--- config.mk ---
export PLATFORM = ihp-sg13g2
export DESIGN_NAME = em4100_encoder
export DESIGN_NICKNAME = d
export VERILOG_FILES = /design/src/rtl/em4100_encoder.sv
export SDC_FILE = /design/constraint.sdc
export NUM_CORES = 1
export LEC_CHECK = 0
export BUFFER_PORTS_ARGS = -buffer_cell sg13g2_buf_2
export CORE_ASPECT_RATIO = 1.75
export CORE_UTILIZATION = 40
export DETAILED_ROUTE_END_ITERATION = 6
export PLACE_DENSITY_LB_ADDON = 0.1
export SLEW_MARGIN = 0
export SYNTH_ARGS = -nofsm -noshare
export SYNTH_HDL_FRONTEND = slang
export SYNTH_SLANG_ARGS = --single-unit
--- constraint.sdc ---
create_clock -name clk -period 1.6 [get_ports clk]
set_clock_uncertainty 0.05 [all_clocks]
set_input_delay 0.16 -clock clk [delete_from_list [all_inputs] [get_ports clk]]
set_output_delay 0.16 -clock clk [all_outputs]
set_load 0.01 [all_outputs]
--- src/rtl/em4100_encoder.sv ---
// EM4100 tag bitstream generator: builds the 64-bit frame from a 40-bit ID
// and Manchester-encodes it onto a single registered output. Frames repeat
// back-to-back while tx is held high.
module em4100_encoder #(
    parameter int HALF_BIT_CYCLES = 1
) (
    input  logic        clk,
    input  logic        rst,
    input  logic        tx,
    input  logic [39:0] data,
    output logic        q
);

    typedef enum logic {
        IDLE = 1'b0,
        SEND = 1'b1
    } state_t;

    localparam int CW = $clog2(2 * HALF_BIT_CYCLES);
    localparam logic [CW-1:0] HALF_LAST = CW'(2 * HALF_BIT_CYCLES - 1);
    localparam logic [CW-1:0] HALF_MID  = CW'(HALF_BIT_CYCLES);

    // Frame layout: index 0 is transmitted first.
    function automatic logic [63:0] build_frame(input logic [39:0] d);
        logic [63:0] f;
        logic [3:0]  nib;
        logic [3:0]  col;
        f       = 64'd0;
        f[8:0]  = 9'h1FF;
        col     = 4'd0;
        for (int r = 0; r < 10; r++) begin
            nib          = d[39-4*r -: 4];
            f[9 + 5*r]   = nib[3];
            f[10 + 5*r]  = nib[2];
            f[11 + 5*r]  = nib[1];
            f[12 + 5*r]  = nib[0];
            f[13 + 5*r]  = ^nib;
            col          = col ^ nib;
        end
        f[59] = col[3];
        f[60] = col[2];
        f[61] = col[1];
        f[62] = col[0];
        f[63] = 1'b0;
        return f;
    endfunction

    state_t          state_q, state_d;
    logic [63:0]     frame_q, frame_d;
    logic [5:0]      bit_q,   bit_d;
    logic [CW-1:0]   half_q,  half_d;
    logic            q_q,     q_d;
    logic [63:0]     captured_s;

    assign captured_s = build_frame(data);
    assign q          = q_q;

    // Next-state logic: counters, frame capture and the Manchester output.
    always_comb begin
        state_d = state_q;
        frame_d = frame_q;
        bit_d   = bit_q;
        half_d  = half_q;
        q_d     = 1'b0;
        case (state_q)
            IDLE: begin
                if (tx) begin
                    frame_d = captured_s;
                    bit_d   = 6'd0;
                    half_d  = '0;
                    state_d = SEND;
                end else begin
                    state_d = IDLE;
                end
            end
            SEND: begin
                if (half_q == HALF_LAST) begin
                    half_d = '0;
                    if (bit_q == 6'd63) begin
                        bit_d = 6'd0;
                        if (tx) begin
                            frame_d = captured_s;
                        end else begin
                            state_d = IDLE;
                        end
                    end else begin
                        bit_d = bit_q + 6'd1;
                    end
                end else begin
                    half_d = half_q + CW'(1);
                end
            end
            default: begin
                state_d = IDLE;
                bit_d   = 6'd0;
                half_d  = '0;
            end
        endcase
        // Output reflects the bit/half that the next cycle belongs to, so the
        // first half of bit 0 is visible right after the capture edge.
        if (state_d == SEND) begin
            q_d = frame_d[bit_d] ^ (half_d >= HALF_MID);
        end else begin
            q_d = 1'b0;
        end
    end

    // State, counter, frame and output registers with asynchronous reset.
    always_ff @(posedge clk or posedge rst) begin
        if (rst) begin
            state_q <= IDLE;
            frame_q <= 64'd0;
            bit_q   <= 6'd0;
            half_q  <= '0;
            q_q     <= 1'b0;
        end else begin
            state_q <= state_d;
            frame_q <= frame_d;
            bit_q   <= bit_d;
            half_q  <= half_d;
            q_q     <= q_d;
        end
    end

endmodule

--- ihp-sg13g2_excerpts/config.mk ---
# From ihp-sg13g2/config.mk (excerpt)
# A value set with ?= is a default, which the design's own settings replace.
export DONT_USE_CELLS += \
sg13g2_lgcp_1 \
sg13g2_sighold \
sg13g2_slgcp_1 \
sg13g2_dfrbp_2
export CORE_MARGIN ?= 17.5
export PLACE_DENSITY ?= 0.65
export MIN_ROUTING_LAYER    ?= Metal2
export MAX_ROUTING_LAYER    ?= Metal5
--- ihp-sg13g2_excerpts/tech.lef ---
# From ihp-sg13g2/lef/sg13g2_tech.lef (excerpt)
LAYER Metal2
  TYPE ROUTING ;
  DIRECTION VERTICAL ;
  PITCH 0.48 ;
  WIDTH 0.20 ;
END Metal2
LAYER Metal3
  TYPE ROUTING ;
  DIRECTION HORIZONTAL ;
  PITCH 0.42 ;
  WIDTH 0.20 ;
END Metal3
LAYER Metal4
  TYPE ROUTING ;
  DIRECTION VERTICAL ;
  PITCH 0.48 ;
  WIDTH 0.20 ;
END Metal4
LAYER Metal5
  TYPE ROUTING ;
  DIRECTION HORIZONTAL ;
  PITCH 0.42 ;
  WIDTH 0.20 ;
END Metal5
# From ihp-sg13g2/lef/sg13g2_stdcell.lef (excerpt)
SITE CoreSite
  CLASS CORE ;
  SIZE 0.48 BY 3.78 ;
END CoreSite
--- ihp-sg13g2_excerpts/setRC.tcl ---
# From ihp-sg13g2/setRC.tcl (excerpt)
# kohm/um and pF/um, for estimates until the routed wires are extracted.
set_layer_rc -layer Metal2 -resistance 2.53519E-03 -capacitance 1.69121E-04
set_layer_rc -layer Metal3 -resistance 1.54329E-03 -capacitance 1.82832E-04
set_layer_rc -layer Metal4 -resistance 6.31424E-04 -capacitance 1.66454E-04
set_layer_rc -layer Metal5 -resistance 6.84051E-04 -capacitance 8.57431E-05
set_wire_rc -signal -resistance 2.07259E-03 -capacitance 1.73072E-04
set_wire_rc -clock -resistance 2.48603E-03 -capacitance 1.44812E-04
--- ihp-sg13g2_excerpts/cells.lib ---
/* Excerpt of the cell library that the flow read, with its values unchanged. Cells: for some kinds
   of gate, the type with the most instances after synthesis of run 1. Some cells of the worst setup
   path after synthesis of run 1 are included. Delay tables are given for some arcs of that path.
   Further tables are examples, with their first few index points only. Other cells, attributes and
   tables are omitted. */
/* ihp-sg13g2/lib/sg13g2_stdcell_typ_1p20V_25C.lib */
library (sg13g2_stdcell_typ_1p20V_25C) {
  delay_model : table_lookup;
  capacitive_load_unit (1,pf);
  leakage_power_unit : "1pW";
  time_unit : "1ns";
  voltage_unit : "1V";
  nom_temperature : 25;
  nom_voltage : 1.2;
  operating_conditions (sg13g2_stdcell_typ_1p20V_25C) {
    process : 1;
    temperature : 25;
    voltage : 1.2;
  }
  power_lut_template (POWER_7x7ds1) {
    variable_1 : input_transition_time;
    variable_2 : total_output_net_capacitance;
  }
  lu_table_template (TIMING_DELAY_7x7ds1) {
    variable_1 : input_net_transition;
    variable_2 : total_output_net_capacitance;
  }
  power_lut_template (passive_POWER_7x1ds1) {
    variable_1 : input_transition_time;
  }
  cell (sg13g2_buf_8) {
    area : 23.5872;
    pin (X) {
      direction : "output";
      function : "A";
      max_capacitance : 2.4;
      timing () {
        related_pin : "A";
        timing_sense : positive_unate;
        timing_type : combinational;
        cell_rise (TIMING_DELAY_7x7ds1) {
          index_1 ("0.0186, 0.0966, 0.174, 0.3294, 0.6408, 1.263, 2.5074");
          index_2 ("0.001, 0.1872, 0.312, 0.5184, 0.864, 1.44, 2.4");
          values ( \
            "0.0558704, 0.128711, 0.172578, 0.244419, 0.365035, 0.565099, 0.898737", \
            "0.0936785, 0.167695, 0.211413, 0.283443, 0.403843, 0.604508, 0.938082", \
            "0.118276, 0.194256, 0.23788, 0.309986, 0.430223, 0.630608, 0.964049", \
            "0.153844, 0.234287, 0.277558, 0.348997, 0.468887, 0.668695, 1.00243", \
            "0.202884, 0.292883, 0.335451, 0.406911, 0.526009, 0.725633, 1.05896", \
            "0.269509, 0.377137, 0.419155, 0.489546, 0.608051, 0.806617, 1.13888", \
            "0.359444, 0.487487, 0.536873, 0.606497, 0.725066, 0.923544, 1.25452" \
          );
        }
      }
    }
    pin (A) {
      direction : "input";
      capacitance : 0.00856578;
      rise_capacitance : 0.00870885;
      fall_capacitance : 0.00842272;
    }
  }
  cell (sg13g2_dfrbpq_1) {
    area : 48.9888;
    cell_leakage_power : 510.516;
    pin (Q) {
      direction : "output";
      function : "IQ";
      max_capacitance : 0.3;
    }
    pin (CLK) {
      direction : "input";
      capacitance : 0.00276968;
      rise_capacitance : 0.00296935;
      fall_capacitance : 0.00253673;
      internal_power () {
        rise_power (passive_POWER_7x1ds1) {
          index_1 ("0.0186, 0.0966");
          values ( \
            "0.0110468, 0.0106605" \
          );
        }
      }
    }
    pin (D) {
      direction : "input";
      capacitance : 0.00141962;
      rise_capacitance : 0.00140953;
      fall_capacitance : 0.00142972;
    }
    pin (RESET_B) {
      direction : "input";
      capacitance : 0.00508666;
      rise_capacitance : 0.00509659;
      fall_capacitance : 0.00507838;
    }
    ff (IQ,IQN) {
      clear : "RESET_B'";
      clocked_on : "CLK";
      next_state : "D";
    }
  }
  cell (sg13g2_mux2_1) {
    area : 18.144;
    cell_leakage_power : 246.339;
    pin (X) {
      direction : "output";
      function : "(!S*A0)+(S*A1)";
      max_capacitance : 0.3;
      internal_power () {
        related_pin : "S";
        rise_power (POWER_7x7ds1) {
          index_1 ("0.0186, 0.0966, 0.174");
          index_2 ("0.001, 0.0234, 0.039");
          values ( \
            "0.00907677, 0.00945737, 0.00948487", \
            "0.00898543, 0.00934673, 0.00940513", \
            "0.00895423, 0.00924473, 0.00930633" \
          );
        }
      }
    }
    pin (A0) {
      direction : "input";
      capacitance : 0.00278055;
      rise_capacitance : 0.00282301;
      fall_capacitance : 0.00273808;
    }
    pin (A1) {
      direction : "input";
      capacitance : 0.00288461;
      rise_capacitance : 0.0029269;
      fall_capacitance : 0.00284232;
    }
    pin (S) {
      direction : "input";
      capacitance : 0.00505031;
      rise_capacitance : 0.00509659;
      fall_capacitance : 0.00500403;
    }
  }
  cell (sg13g2_nor4_2) {
    area : 21.7728;
    pin (Y) {
      direction : "output";
      function : "!(A+B+C+D)";
      max_capacitance : 0.6;
      timing () {
        related_pin : "C";
        timing_sense : negative_unate;
        timing_type : combinational;
        cell_rise (TIMING_DELAY_7x7ds1) {
          index_1 ("0.0186, 0.0966, 0.174, 0.3294, 0.6408, 1.263, 2.5074");
          index_2 ("0.001, 0.0468, 0.078, 0.1296, 0.216, 0.36, 0.6");
          values ( \
            "0.0914896, 0.366506, 0.550948, 0.855455, 1.36546, 2.2153, 3.6316", \
            "0.115165, 0.392629, 0.577629, 0.883228, 1.39341, 2.24354, 3.6603", \
            "0.13108, 0.416917, 0.602156, 0.908036, 1.41844, 2.26848, 3.6865", \
            "0.153907, 0.466131, 0.653109, 0.959166, 1.47017, 2.32141, 3.73868", \
            "0.184139, 0.555214, 0.753106, 1.06475, 1.57717, 2.42881, 3.84633", \
            "0.230443, 0.693614, 0.92144, 1.25852, 1.78741, 2.64101, 4.05772", \
            "0.308915, 0.898428, 1.17894, 1.57503, 2.16212, 3.05847, 4.48963" \
          );
        }
      }
    }
    pin (A) {
      direction : "input";
      capacitance : 0.00575888;
      rise_capacitance : 0.00569235;
      fall_capacitance : 0.0058254;
    }
    pin (B) {
      direction : "input";
      capacitance : 0.00571716;
      rise_capacitance : 0.00569981;
      fall_capacitance : 0.0057345;
    }
    pin (C) {
      direction : "input";
      capacitance : 0.00567206;
      rise_capacitance : 0.00570015;
      fall_capacitance : 0.00564397;
    }
    pin (D) {
      direction : "input";
      capacitance : 0.00553397;
      rise_capacitance : 0.00571868;
      fall_capacitance : 0.00534926;
    }
  }
  cell (sg13g2_xnor2_1) {
    area : 14.5152;
    cell_leakage_power : 194.767;
    pin (Y) {
      direction : "output";
      function : "!(A^B)";
      max_capacitance : 0.3;
    }
    pin (A) {
      direction : "input";
      capacitance : 0.00562179;
      rise_capacitance : 0.00565498;
      fall_capacitance : 0.0055886;
    }
    pin (B) {
      direction : "input";
      capacitance : 0.00508831;
      rise_capacitance : 0.00510961;
      fall_capacitance : 0.00506701;
    }
  }
}
Use of the excerpt's cells after synthesis of run 1
Cells by type: dfrbpq_1 (count 73, area of all instances 3576.2 µm²); xnor2_1 (count 60, area of all instances 870.9 µm²); mux2_1 (count 50, area of all instances 907.2 µm²); buf_8 (count 8, area of all instances 188.7 µm²); nor4_2 (count 1, area of all instances 21.8 µm²); types not in the excerpt (34) (count 349, area of all instances 3437.8 µm²); total (count 541, area of all instances 9002.6 µm²).

Slew, load and delay along the worst setup path after synthesis of run 1
Ideal clock, no wire load.

Path kind: register to register. Clock arrival at the launching flip-flop: 0.0000 ns.

Arc by arc: dfrbpq_1 (pins CLK to Q, edge in and out rise to rise, input slew 0.0000 ns, fanout 1, output load 0.0173 pF, cell delay 0.1948 ns, arrival at the output 0.1948 ns); buf_16 (pins A to X, edge in and out rise to rise, input slew 0.0798 ns, fanout 6, output load 0.0311 pF, cell delay 0.0916 ns, arrival at the output 0.2864 ns); and3_1 (pins C to X, edge in and out rise to rise, input slew 0.0245 ns, fanout 1, output load 0.0087 pF, cell delay 0.1311 ns, arrival at the output 0.4175 ns); buf_8 (pins A to X, edge in and out rise to rise, input slew 0.0543 ns, fanout 8, output load 0.0268 pF, cell delay 0.0834 ns, arrival at the output 0.5009 ns); mux2_1 (pins S to X, edge in and out rise to fall, input slew 0.0284 ns, fanout 2, output load 0.0054 pF, cell delay 0.1559 ns, arrival at the output 0.6568 ns); and2_1 (pins B to X, edge in and out fall to fall, input slew 0.0434 ns, fanout 1, output load 0.0036 pF, cell delay 0.0794 ns, arrival at the output 0.7361 ns); buf_4 (pins A to X, edge in and out fall to fall, input slew 0.0235 ns, fanout 4, output load 0.0253 pF, cell delay 0.0816 ns, arrival at the output 0.8178 ns); buf_8 (pins A to X, edge in and out fall to fall, input slew 0.0342 ns, fanout 10, output load 0.0289 pF, cell delay 0.0803 ns, arrival at the output 0.8981 ns); a221oi_1 (pins A2 to Y, edge in and out fall to rise, input slew 0.0268 ns, fanout 1, output load 0.0035 pF, cell delay 0.1444 ns, arrival at the output 1.0425 ns); o21ai_1 (pins A2 to Y, edge in and out rise to fall, input slew 0.1152 ns, fanout 1, output load 0.0025 pF, cell delay 0.0728 ns, arrival at the output 1.1153 ns); and3_1 (pins C to X, edge in and out fall to fall, input slew 0.0451 ns, fanout 1, output load 0.0056 pF, cell delay 0.0944 ns, arrival at the output 1.2097 ns); nor4_2 (pins C to Y, edge in and out fall to rise, input slew 0.0306 ns, fanout 1, output load 0.0027 pF, cell delay 0.1053 ns, arrival at the output 1.3150 ns); a21o_1 (pins B1 to X, edge in and out rise to rise, input slew 0.0912 ns, fanout 1, output load 0.0051 pF, cell delay 0.0970 ns, arrival at the output 1.4120 ns); mux2_1 (pins S to X, edge in and out rise to fall, input slew 0.0375 ns, fanout 1, output load 0.0014 pF, cell delay 0.1480 ns, arrival at the output 1.5600 ns).

Data arrival time: 1.5600 ns. Data required time: 1.4283 ns. Setup slack: -0.1317 ns.

==> results.md, run 1 <==
- Outcome: complete, but fails checks
- Failing checks: fanout limit, setup timing
- Metal4 GRT Util: less than 1%
- Main combinational cell family by area after synthesis: simple AND/OR/NAND/NOR gates
- Clock Root Buffer: buf_8
- Clock latency at the later pin of the worst-skew pair: 0.30 ns
- Commonest non-fill, non-tap cells in the layout: buf_1 (112), buf_2 (78), dfrbpq_1 (68)
- Crit-path max FO: 5
- Initial Util: 40.61%
- Avg Vias per Cell: ~6.4
- Metal2 WL: between 10000 and 15000 µm
- First-pass GRT wire length: about 33000 µm
- Vias in the first global route: 4587
- Final core area utilization: between 50% and 60%
- Critical path startpoint category: register
- Worst Max-Slew Pin Slew: approximately 0.25 ns
- Fmax: between 500 and 600 MHz
- R2r startpoint: bit_q[0]$_DFF_PP0_
- Filler cell count: between 1000 and 1500
- Ys Warns: 1
- CTS tree: done
- Power Density: ~470 nW/µm²
- Row Count: 52
- Distinct cells, synth: 39
- Proportion of synthesized area in mux cells: 10.50%
- Chip height: around 230 µm
- Layout Cells excl Fill: roughly 730
- Die X: about 150 µm
- Type of the worst min-delay path: input pin to register
- Share of cells above drive strength 1: around 19%
- Setup Crit Path Kind: register to register
- Initial detailed-routing violation count: just under 400
- RSZ-0062 raised after global routing: yes
- Final nets: ~770
- PortBufs: 43
- Worst-path clk slew: approximately 0.030 ns
- DRT Pass-1 Iters: 5
- Layout area overhead: 23.58%
- XOR/XNOR Fraction of Synth Area: a little over a tenth
- Gr ovfl total: 0
- Syn nets: 584
- Peak VDD IR: 0.007033 V
- WL final: between 20000 and 25000 µm
- Initial antenna violation count: 0
- Residual DRC: 0
- Core area: between 20000 and 25000 µm²
- Die ar.: approximately 35000 µm²
- Post-synthesis average cell area: roughly 17 µm²
- Wire per inst: 29.61 µm
- Maxcap violations: 0
- Detail Route Antenna Nets: 0
- Final setup vio count: 1
- Worst setup EP type: register
- Sequential area share after synthesis: around two fifths
- Max Transition Viols Final: 0
- Slew margin rel.: about nine tenths
- Tap Count: 0
- Num Clock Sinks: 73
- Tot GR Track Use: under 10%
- Leakage: about 760 nW
- Dominant cell type by area after synthesis: dfrbpq_1
- CTS Buffer Depth: 2
- Cell area after layout: 11130 µm²
- GR peak layer: Metal2
- Area contributors post-synth: dfrbpq_1 (40%), mux2_1 (10%), xnor2_1 (9.7%), o21ai_1 (4.0%), nand2_1 (3.6%)
- CTS buffer count: 17
- Synth Instances: 541
- HPWL Detailed: ~17000 µm
- Synth Register Bits: between 70 and 80
- Final Hold Slack: 0.01841 ns
- Post-synthesis compound-gate area fraction: ~13%
- Mapped cell area: roughly 9000 µm²
- Max-fanout violation count: 1
- Final hold violations: 0
- Final setup margin: -0.2071 ns
- Final Cycle Share: 112.9%
- DP Area: 9952 µm²
- WL Metal4: between 1000 and 1500 µm
- Commonest non-fill, non-tap cell in the layout: buf_1
- Synthesized-area fraction occupied by and/or/nand/nor cells: between 10% and 20%
- Placed Instances: about 680
- Metal3 wire length: approximately 8300 µm
- Critical path arrival: approximately 2.0 ns
- # H-tree levels: 4
- Via count: 4684
- Setup TNS: -0.2071 ns
- Routability congestion estimate from global placement: between 0.5 and 0.6
- ANT cells: 0
- Metal3 Use GR: between 10% and 20%
- Metal2 Use GR: roughly 24%
- Final min period: between 1.5 and 2 ns
- I/O pin count: 44
- Share of the synthesized area in the top cell type: about two fifths
- Largest net degree at the start of global routing: 17
- Hold Startpoint: data[2]
- CP Data Required Time: roughly 1.7 ns
- Crit path from: bit_q[0]$_DFF_PP0_
[cells in the mapped netlist]
cell	instances
mux2_1	50
a22oi_1	12
nor2_1	20
buf_8	8
and2_1	5
nor3_2	1
nor3_1	13
buf_16	3
inv_8	1
and4_1	3
dfrbpq_1	73
nor4_2	1
a21o_1	10
nor2b_1	4
or4_1	5
and3_1	5
nand2_1	45
nand4_1	7
buf_1	12
inv_1	25
nand3b_1	4
a21oi_1	26
xor2_1	6
nor2_2	1
nand2_2	4
or3_1	3
a221oi_1	18
inv_4	1
inv_2	1
buf_4	6
nand3_1	27
nand2b_1	20
a21oi_2	2
xnor2_1	60
or2_1	3
o21ai_1	40
mux4_1	1
nor4_1	4
buf_2	11
[final timing paths]
kind                                               to  slack, ns  depth (start not counted)
worst max-delay path                      q$_DFF_PP0_      -0.21                         12
worst min-delay path            frame_q[55]$_DFF_PP0_       0.02                          3
worst max register to register            q$_DFF_PP0_      -0.21                         12
worst min register to register  frame_q[59]$_DFF_PP0_       0.24                          2
max in group asynchronous        frame_q[6]$_DFF_PP0_       0.92                          4
min in group asynchronous       frame_q[30]$_DFF_PP0_       0.08                          2
[metal layers]
| layer | up-vias | part of all wire [%] |
|---|---|---|
| Metal1 | 2334 | - |
| Metal2 | 2159 | 55 |
| Metal3 | 186 | 38 |
| Metal4 | 5 | 6.0 |
| Metal5 | - | 0.21 |
[critical path, cell delays in order (launching register included)]
cell and delay, ns:
dfrbpq_2 0.21, and3_1 0.16, mux2_2 0.22, and2_2 0.12, buf_4 0.09, inv_8 0.03, buf_8 0.07, a21oi_2 0.03
a221oi_1 0.25, nand2b_1 0.13, a221oi_1 0.08, a21o_1 0.13, mux2_1 0.13
[layout make-up]
type | count | area (µm²) | area share, %
inverter | 28 | 185.1 | 1.663
sequential | 73 | 3585 | 32.22
clock buffer | 17 | 749.3 | 6.735
clock inverter | 7 | 38.10 | 0.3425
multi-input combinational | 400 | 4679 | 42.06
timing repair buffer | 209 | 1889 | 16.98
[stage by stage]
step,power [mW],setup slack [ns]
final,5.260,-0.2071
after floorplan,2.907,-0.1024
after CTS,5.285,-0.1407
after global placement,3.076,-0.2413
after detailed placement,3.082,-0.2445
after global routing,5.419,-0.2433
[repair_timing]
action                                  4_1_cts  5_1_grt
pin swaps                                    11       15
endpoints found under the hold margin         4        2
endpoints found under the setup margin        4        7
gates resized for setup                      27        8
setup buffers                                11       14
hold buffers                                  4        2
[cell families (layout without fill, tap and decap cells)]
kind of cell    count (synthesis)  count (layout)
compound gates                108             108
xor+xnor                       66              66
buf+inv                        68             261
flops                          73              73
mux                            51              51
simple gates                  175             175
[sequential cells by signal (all words and copies together) (netlist names)]
| signal | count |
|---|---|
| bit_q | 6 |
| frame_q | 64 |
| half_q | 1 |
| q | 1 |
| state_q | 1 |
[report_power, final]
part / total (mW) / internal, mW / switching, mW
registers: 2.63 / 2.57 / 0.0559
clock network: 2.18 / 1.51 / 0.675
logic: 0.448 / 0.222 / 0.226
total: 5.26 / 4.30 / 0.958
No activity file was read; power rests on OpenSTA's default activity.
==> run 2: changes to the inputs <==
==> constraint.sdc (replaced) <==
create_clock -name clk -period 1.6 [get_ports clk]
set_clock_uncertainty 0.05 [all_clocks]
set_input_delay 0.32 -clock clk [delete_from_list [all_inputs] [get_ports clk]]
set_output_delay 0.32 -clock clk [all_outputs]
set_load 0.01 [all_outputs]
==> results.md, run 2 (synthesized netlist as in run 1, its figures left out) <==
- CP Depth: 10 (-2)
- Commonest non-fill, non-tap cell in the layout: buf_1
- HPWL Detailed: 17380 µm (+0.71%)
- PortBufs: 43 (unchanged)
- Outcome: complete, but fails checks
- Worst setup EP type: register
- Cell Chain, Critical Path: and4_1, buf_2, a21oi_2, a221oi_1, o21ai_1, a221oi_1, or3_1, nand4_1, a21o_1, mux2_1
- Max-fanout violation count: 1 (unchanged)
- Layout area overhead: 27.29%
- Critical path startpoint category: register
- Final hold violations: 0 (unchanged)
- Die ar.: 34650 µm² (unchanged)
- # H-tree levels: 4 (unchanged)
- Core area: 22170 µm² (unchanged)
- Slew margin rel.: 89.89% (-0.22 points)
- I/O pin count: 44 (unchanged)
- Dpl ws: -0.3791 ns (-0.1346 ns)
- Maxcap violations: 0 (unchanged)
- Num Clock Sinks: 73 (unchanged)
- Die X: 148.4 µm (unchanged)
- Detail Route Antenna Nets: 0 (unchanged)
- Crit-path max FO: 5 (unchanged)
- Worst hold stages: 3 (unchanged)
- Clock latency at the later pin of the worst-skew pair: 0.30 ns (about the same)
- Largest regs: frame_q x64, bit_q x6
- DRT Pass-1 Iters: 4 (-1)
- Tap Count: 0 (unchanged)
- Share of cells above drive strength 1: 17.51% (-1.0 points)
- Setup TNS: -0.2428 ns (-0.03565 ns)
- Final nets: 801 (+3.8%)
- CTS tree: done
- Largest net degree at the start of global routing: 17 (unchanged)
- Fmax: 542.7 MHz (-1.9%)
- Vias in the first global route: 4708 (+2.6%)
- Clock Root Buffer: buf_8
- Type of the worst min-delay path: input pin to register
- CP max stage delay: 0.24 ns (about the same)
- Gr ovfl total: 0 (unchanged)
- Chip height: 233.5 µm (unchanged)
- Most used cell, CP: a221oi_1
- Wire per inst: 28.32 µm (-4.4%)
- Initial antenna violation count: 0 (unchanged)
- RSZ-0062 raised after global routing: yes
- Routability congestion estimate from global placement: 0.5185 (-0.46%)
- Buf/Inv on CP: 1 (-2)
- Final min period: 1.843 ns (+0.03565 ns)
- Reg2Reg Depth: 10 (-2)
- Max Transition Viols Final: 0 (unchanged)
- Worst Max-Slew Pin Slew: 0.2536 ns (+0.005420 ns)
- ANT cells: 0 (unchanged)
- Leakage: 741.2 nW (-2.8%)
- Total chip power: 5.345 mW (+1.6%)
- Failing checks: fanout limit, setup timing
- Tot GR Track Use: 8.793% (+0.029 points)
- Final setup margin: -0.2428 ns (-0.03565 ns)
- Most flops, register: frame_q
- Setup Crit Path Kind: register to register
- Initial detailed-routing violation count: 263 (-33%)
- WL final: 21830 µm (+0.46%)
- Max FFs per register: 64 (unchanged)
- Peak VDD IR: 0.01057 V (+50%)
- Final Cycle Share: 115.2% (+2.2 points)
- Layout Cells excl Fill: 771 (+5.0%)
- Worst-path clk slew: 0.03 ns (about the same)
- First-pass GRT wire length: 33080 µm (+1.0%)
- Final core area utilization: 51.69% (+1.5 points)
- CP Data Required Time: 1.73 ns (about the same)
- Slowest-stage cell, CP: dfrbpq_1
- Residual DRC: 0 (unchanged)
- Via count: 4742 (+1.2%)
- CTS buffer count: 17 (unchanged)
- Power Density: 466.4 nW/µm² (-1.3%)
- Placed Instances: 712 (+4.4%)
- Avg Vias per Cell: 6.150 (-3.6%)
- CTS Buffer Depth: 2 (unchanged)
- CP top delay family: compound AO/OA/AOI/OAI gates
- Initial Util: 40.61% (unchanged)
- Critical path arrival: 1.97 ns (+0.02 ns)
- Row Count: 52 (unchanged)
- Final setup vio count: 1 (unchanged)
- Commonest non-fill, non-tap cells in the layout: buf_1 (155), dfrbpq_1 (70), buf_2 (69)
run 2: path summary, 6_finish.rpt:
path	endpoint	slack (ns)	start
max in group asynchronous	frame_q[44]$_DFF_PP0_	0.77	rst
min in group asynchronous	frame_q[25]$_DFF_PP0_	0.23	rst
min	frame_q[55]$_DFF_PP0_	0.18	data[2]
max	q$_DFF_PP0_	-0.24	bit_q[0]$_DFF_PP0_
min reg2reg	frame_q[43]$_DFF_PP0_	0.24	frame_q[43]$_DFF_PP0_
max reg2reg	q$_DFF_PP0_	-0.24	bit_q[0]$_DFF_PP0_
run 2: final cells by class:
class / instances / area [µm²]
clock buffer: 25 / 807.4
clock inverter: 7 / 38.10
fill: 1311 / 10710
inverter: 28 / 179.6
multi-input combinational: 400 / 4678
sequential: 73 / 3582
timing repair buffer: 238 / 2175
run 2: power breakdown:
part | total (mW) | internal, mW | switching, mW
Sequential | 2.63 | 2.57 | 0.0565
Clock | 2.26 | 1.57 | 0.697
Combinational | 0.457 | 0.222 | 0.235
Total | 5.35 | 4.36 | 0.989
run 2: worst register-to-register path, stage delays in order (launching register included):
cell	delay, ns
dfrbpq_1	0.24
and4_1	0.20
buf_2	0.10
a21oi_2	0.11
a221oi_1	0.21
o21ai_1	0.10
a221oi_1	0.15
or3_1	0.12
nand4_1	0.16
a21o_1	0.15
mux2_1	0.13
run 2: stage by stage:
| step | area, µm² | hold WS, ns |
|---|---|---|
| after floorplan | 9039 | 0.2121 |
| after global placement | 10250 | 0.2247 |
| after global routing | 11460 | 0.1415 |
| after detailed placement | 10250 | 0.2365 |
| after CTS | 11350 | 0.1642 |
| final | 11460 | 0.1828 |
run 2: repair_timing:
item                                    CTS  global route
setup buffers                            20             7
pin swaps                                24            12
gates resized for setup                  21            14
hold buffers                              0             0
endpoints found under the setup margin    7             5
run 2: routing by layer:
| metal | wire length, µm | GRT usage (%) | vias to the layer above | share of wire [%] |
|---|---|---|---|---|
| Metal5 | 0 | 0 | - | 0 |
| Metal4 | 957 | 0.1824 | 0 | 4.4 |
| Metal3 | 8754 | 12.34 | 138 | 40 |
| Metal2 | 12120 | 23.89 | 2192 | 56 |
| Metal1 | - | - | 2412 | - |
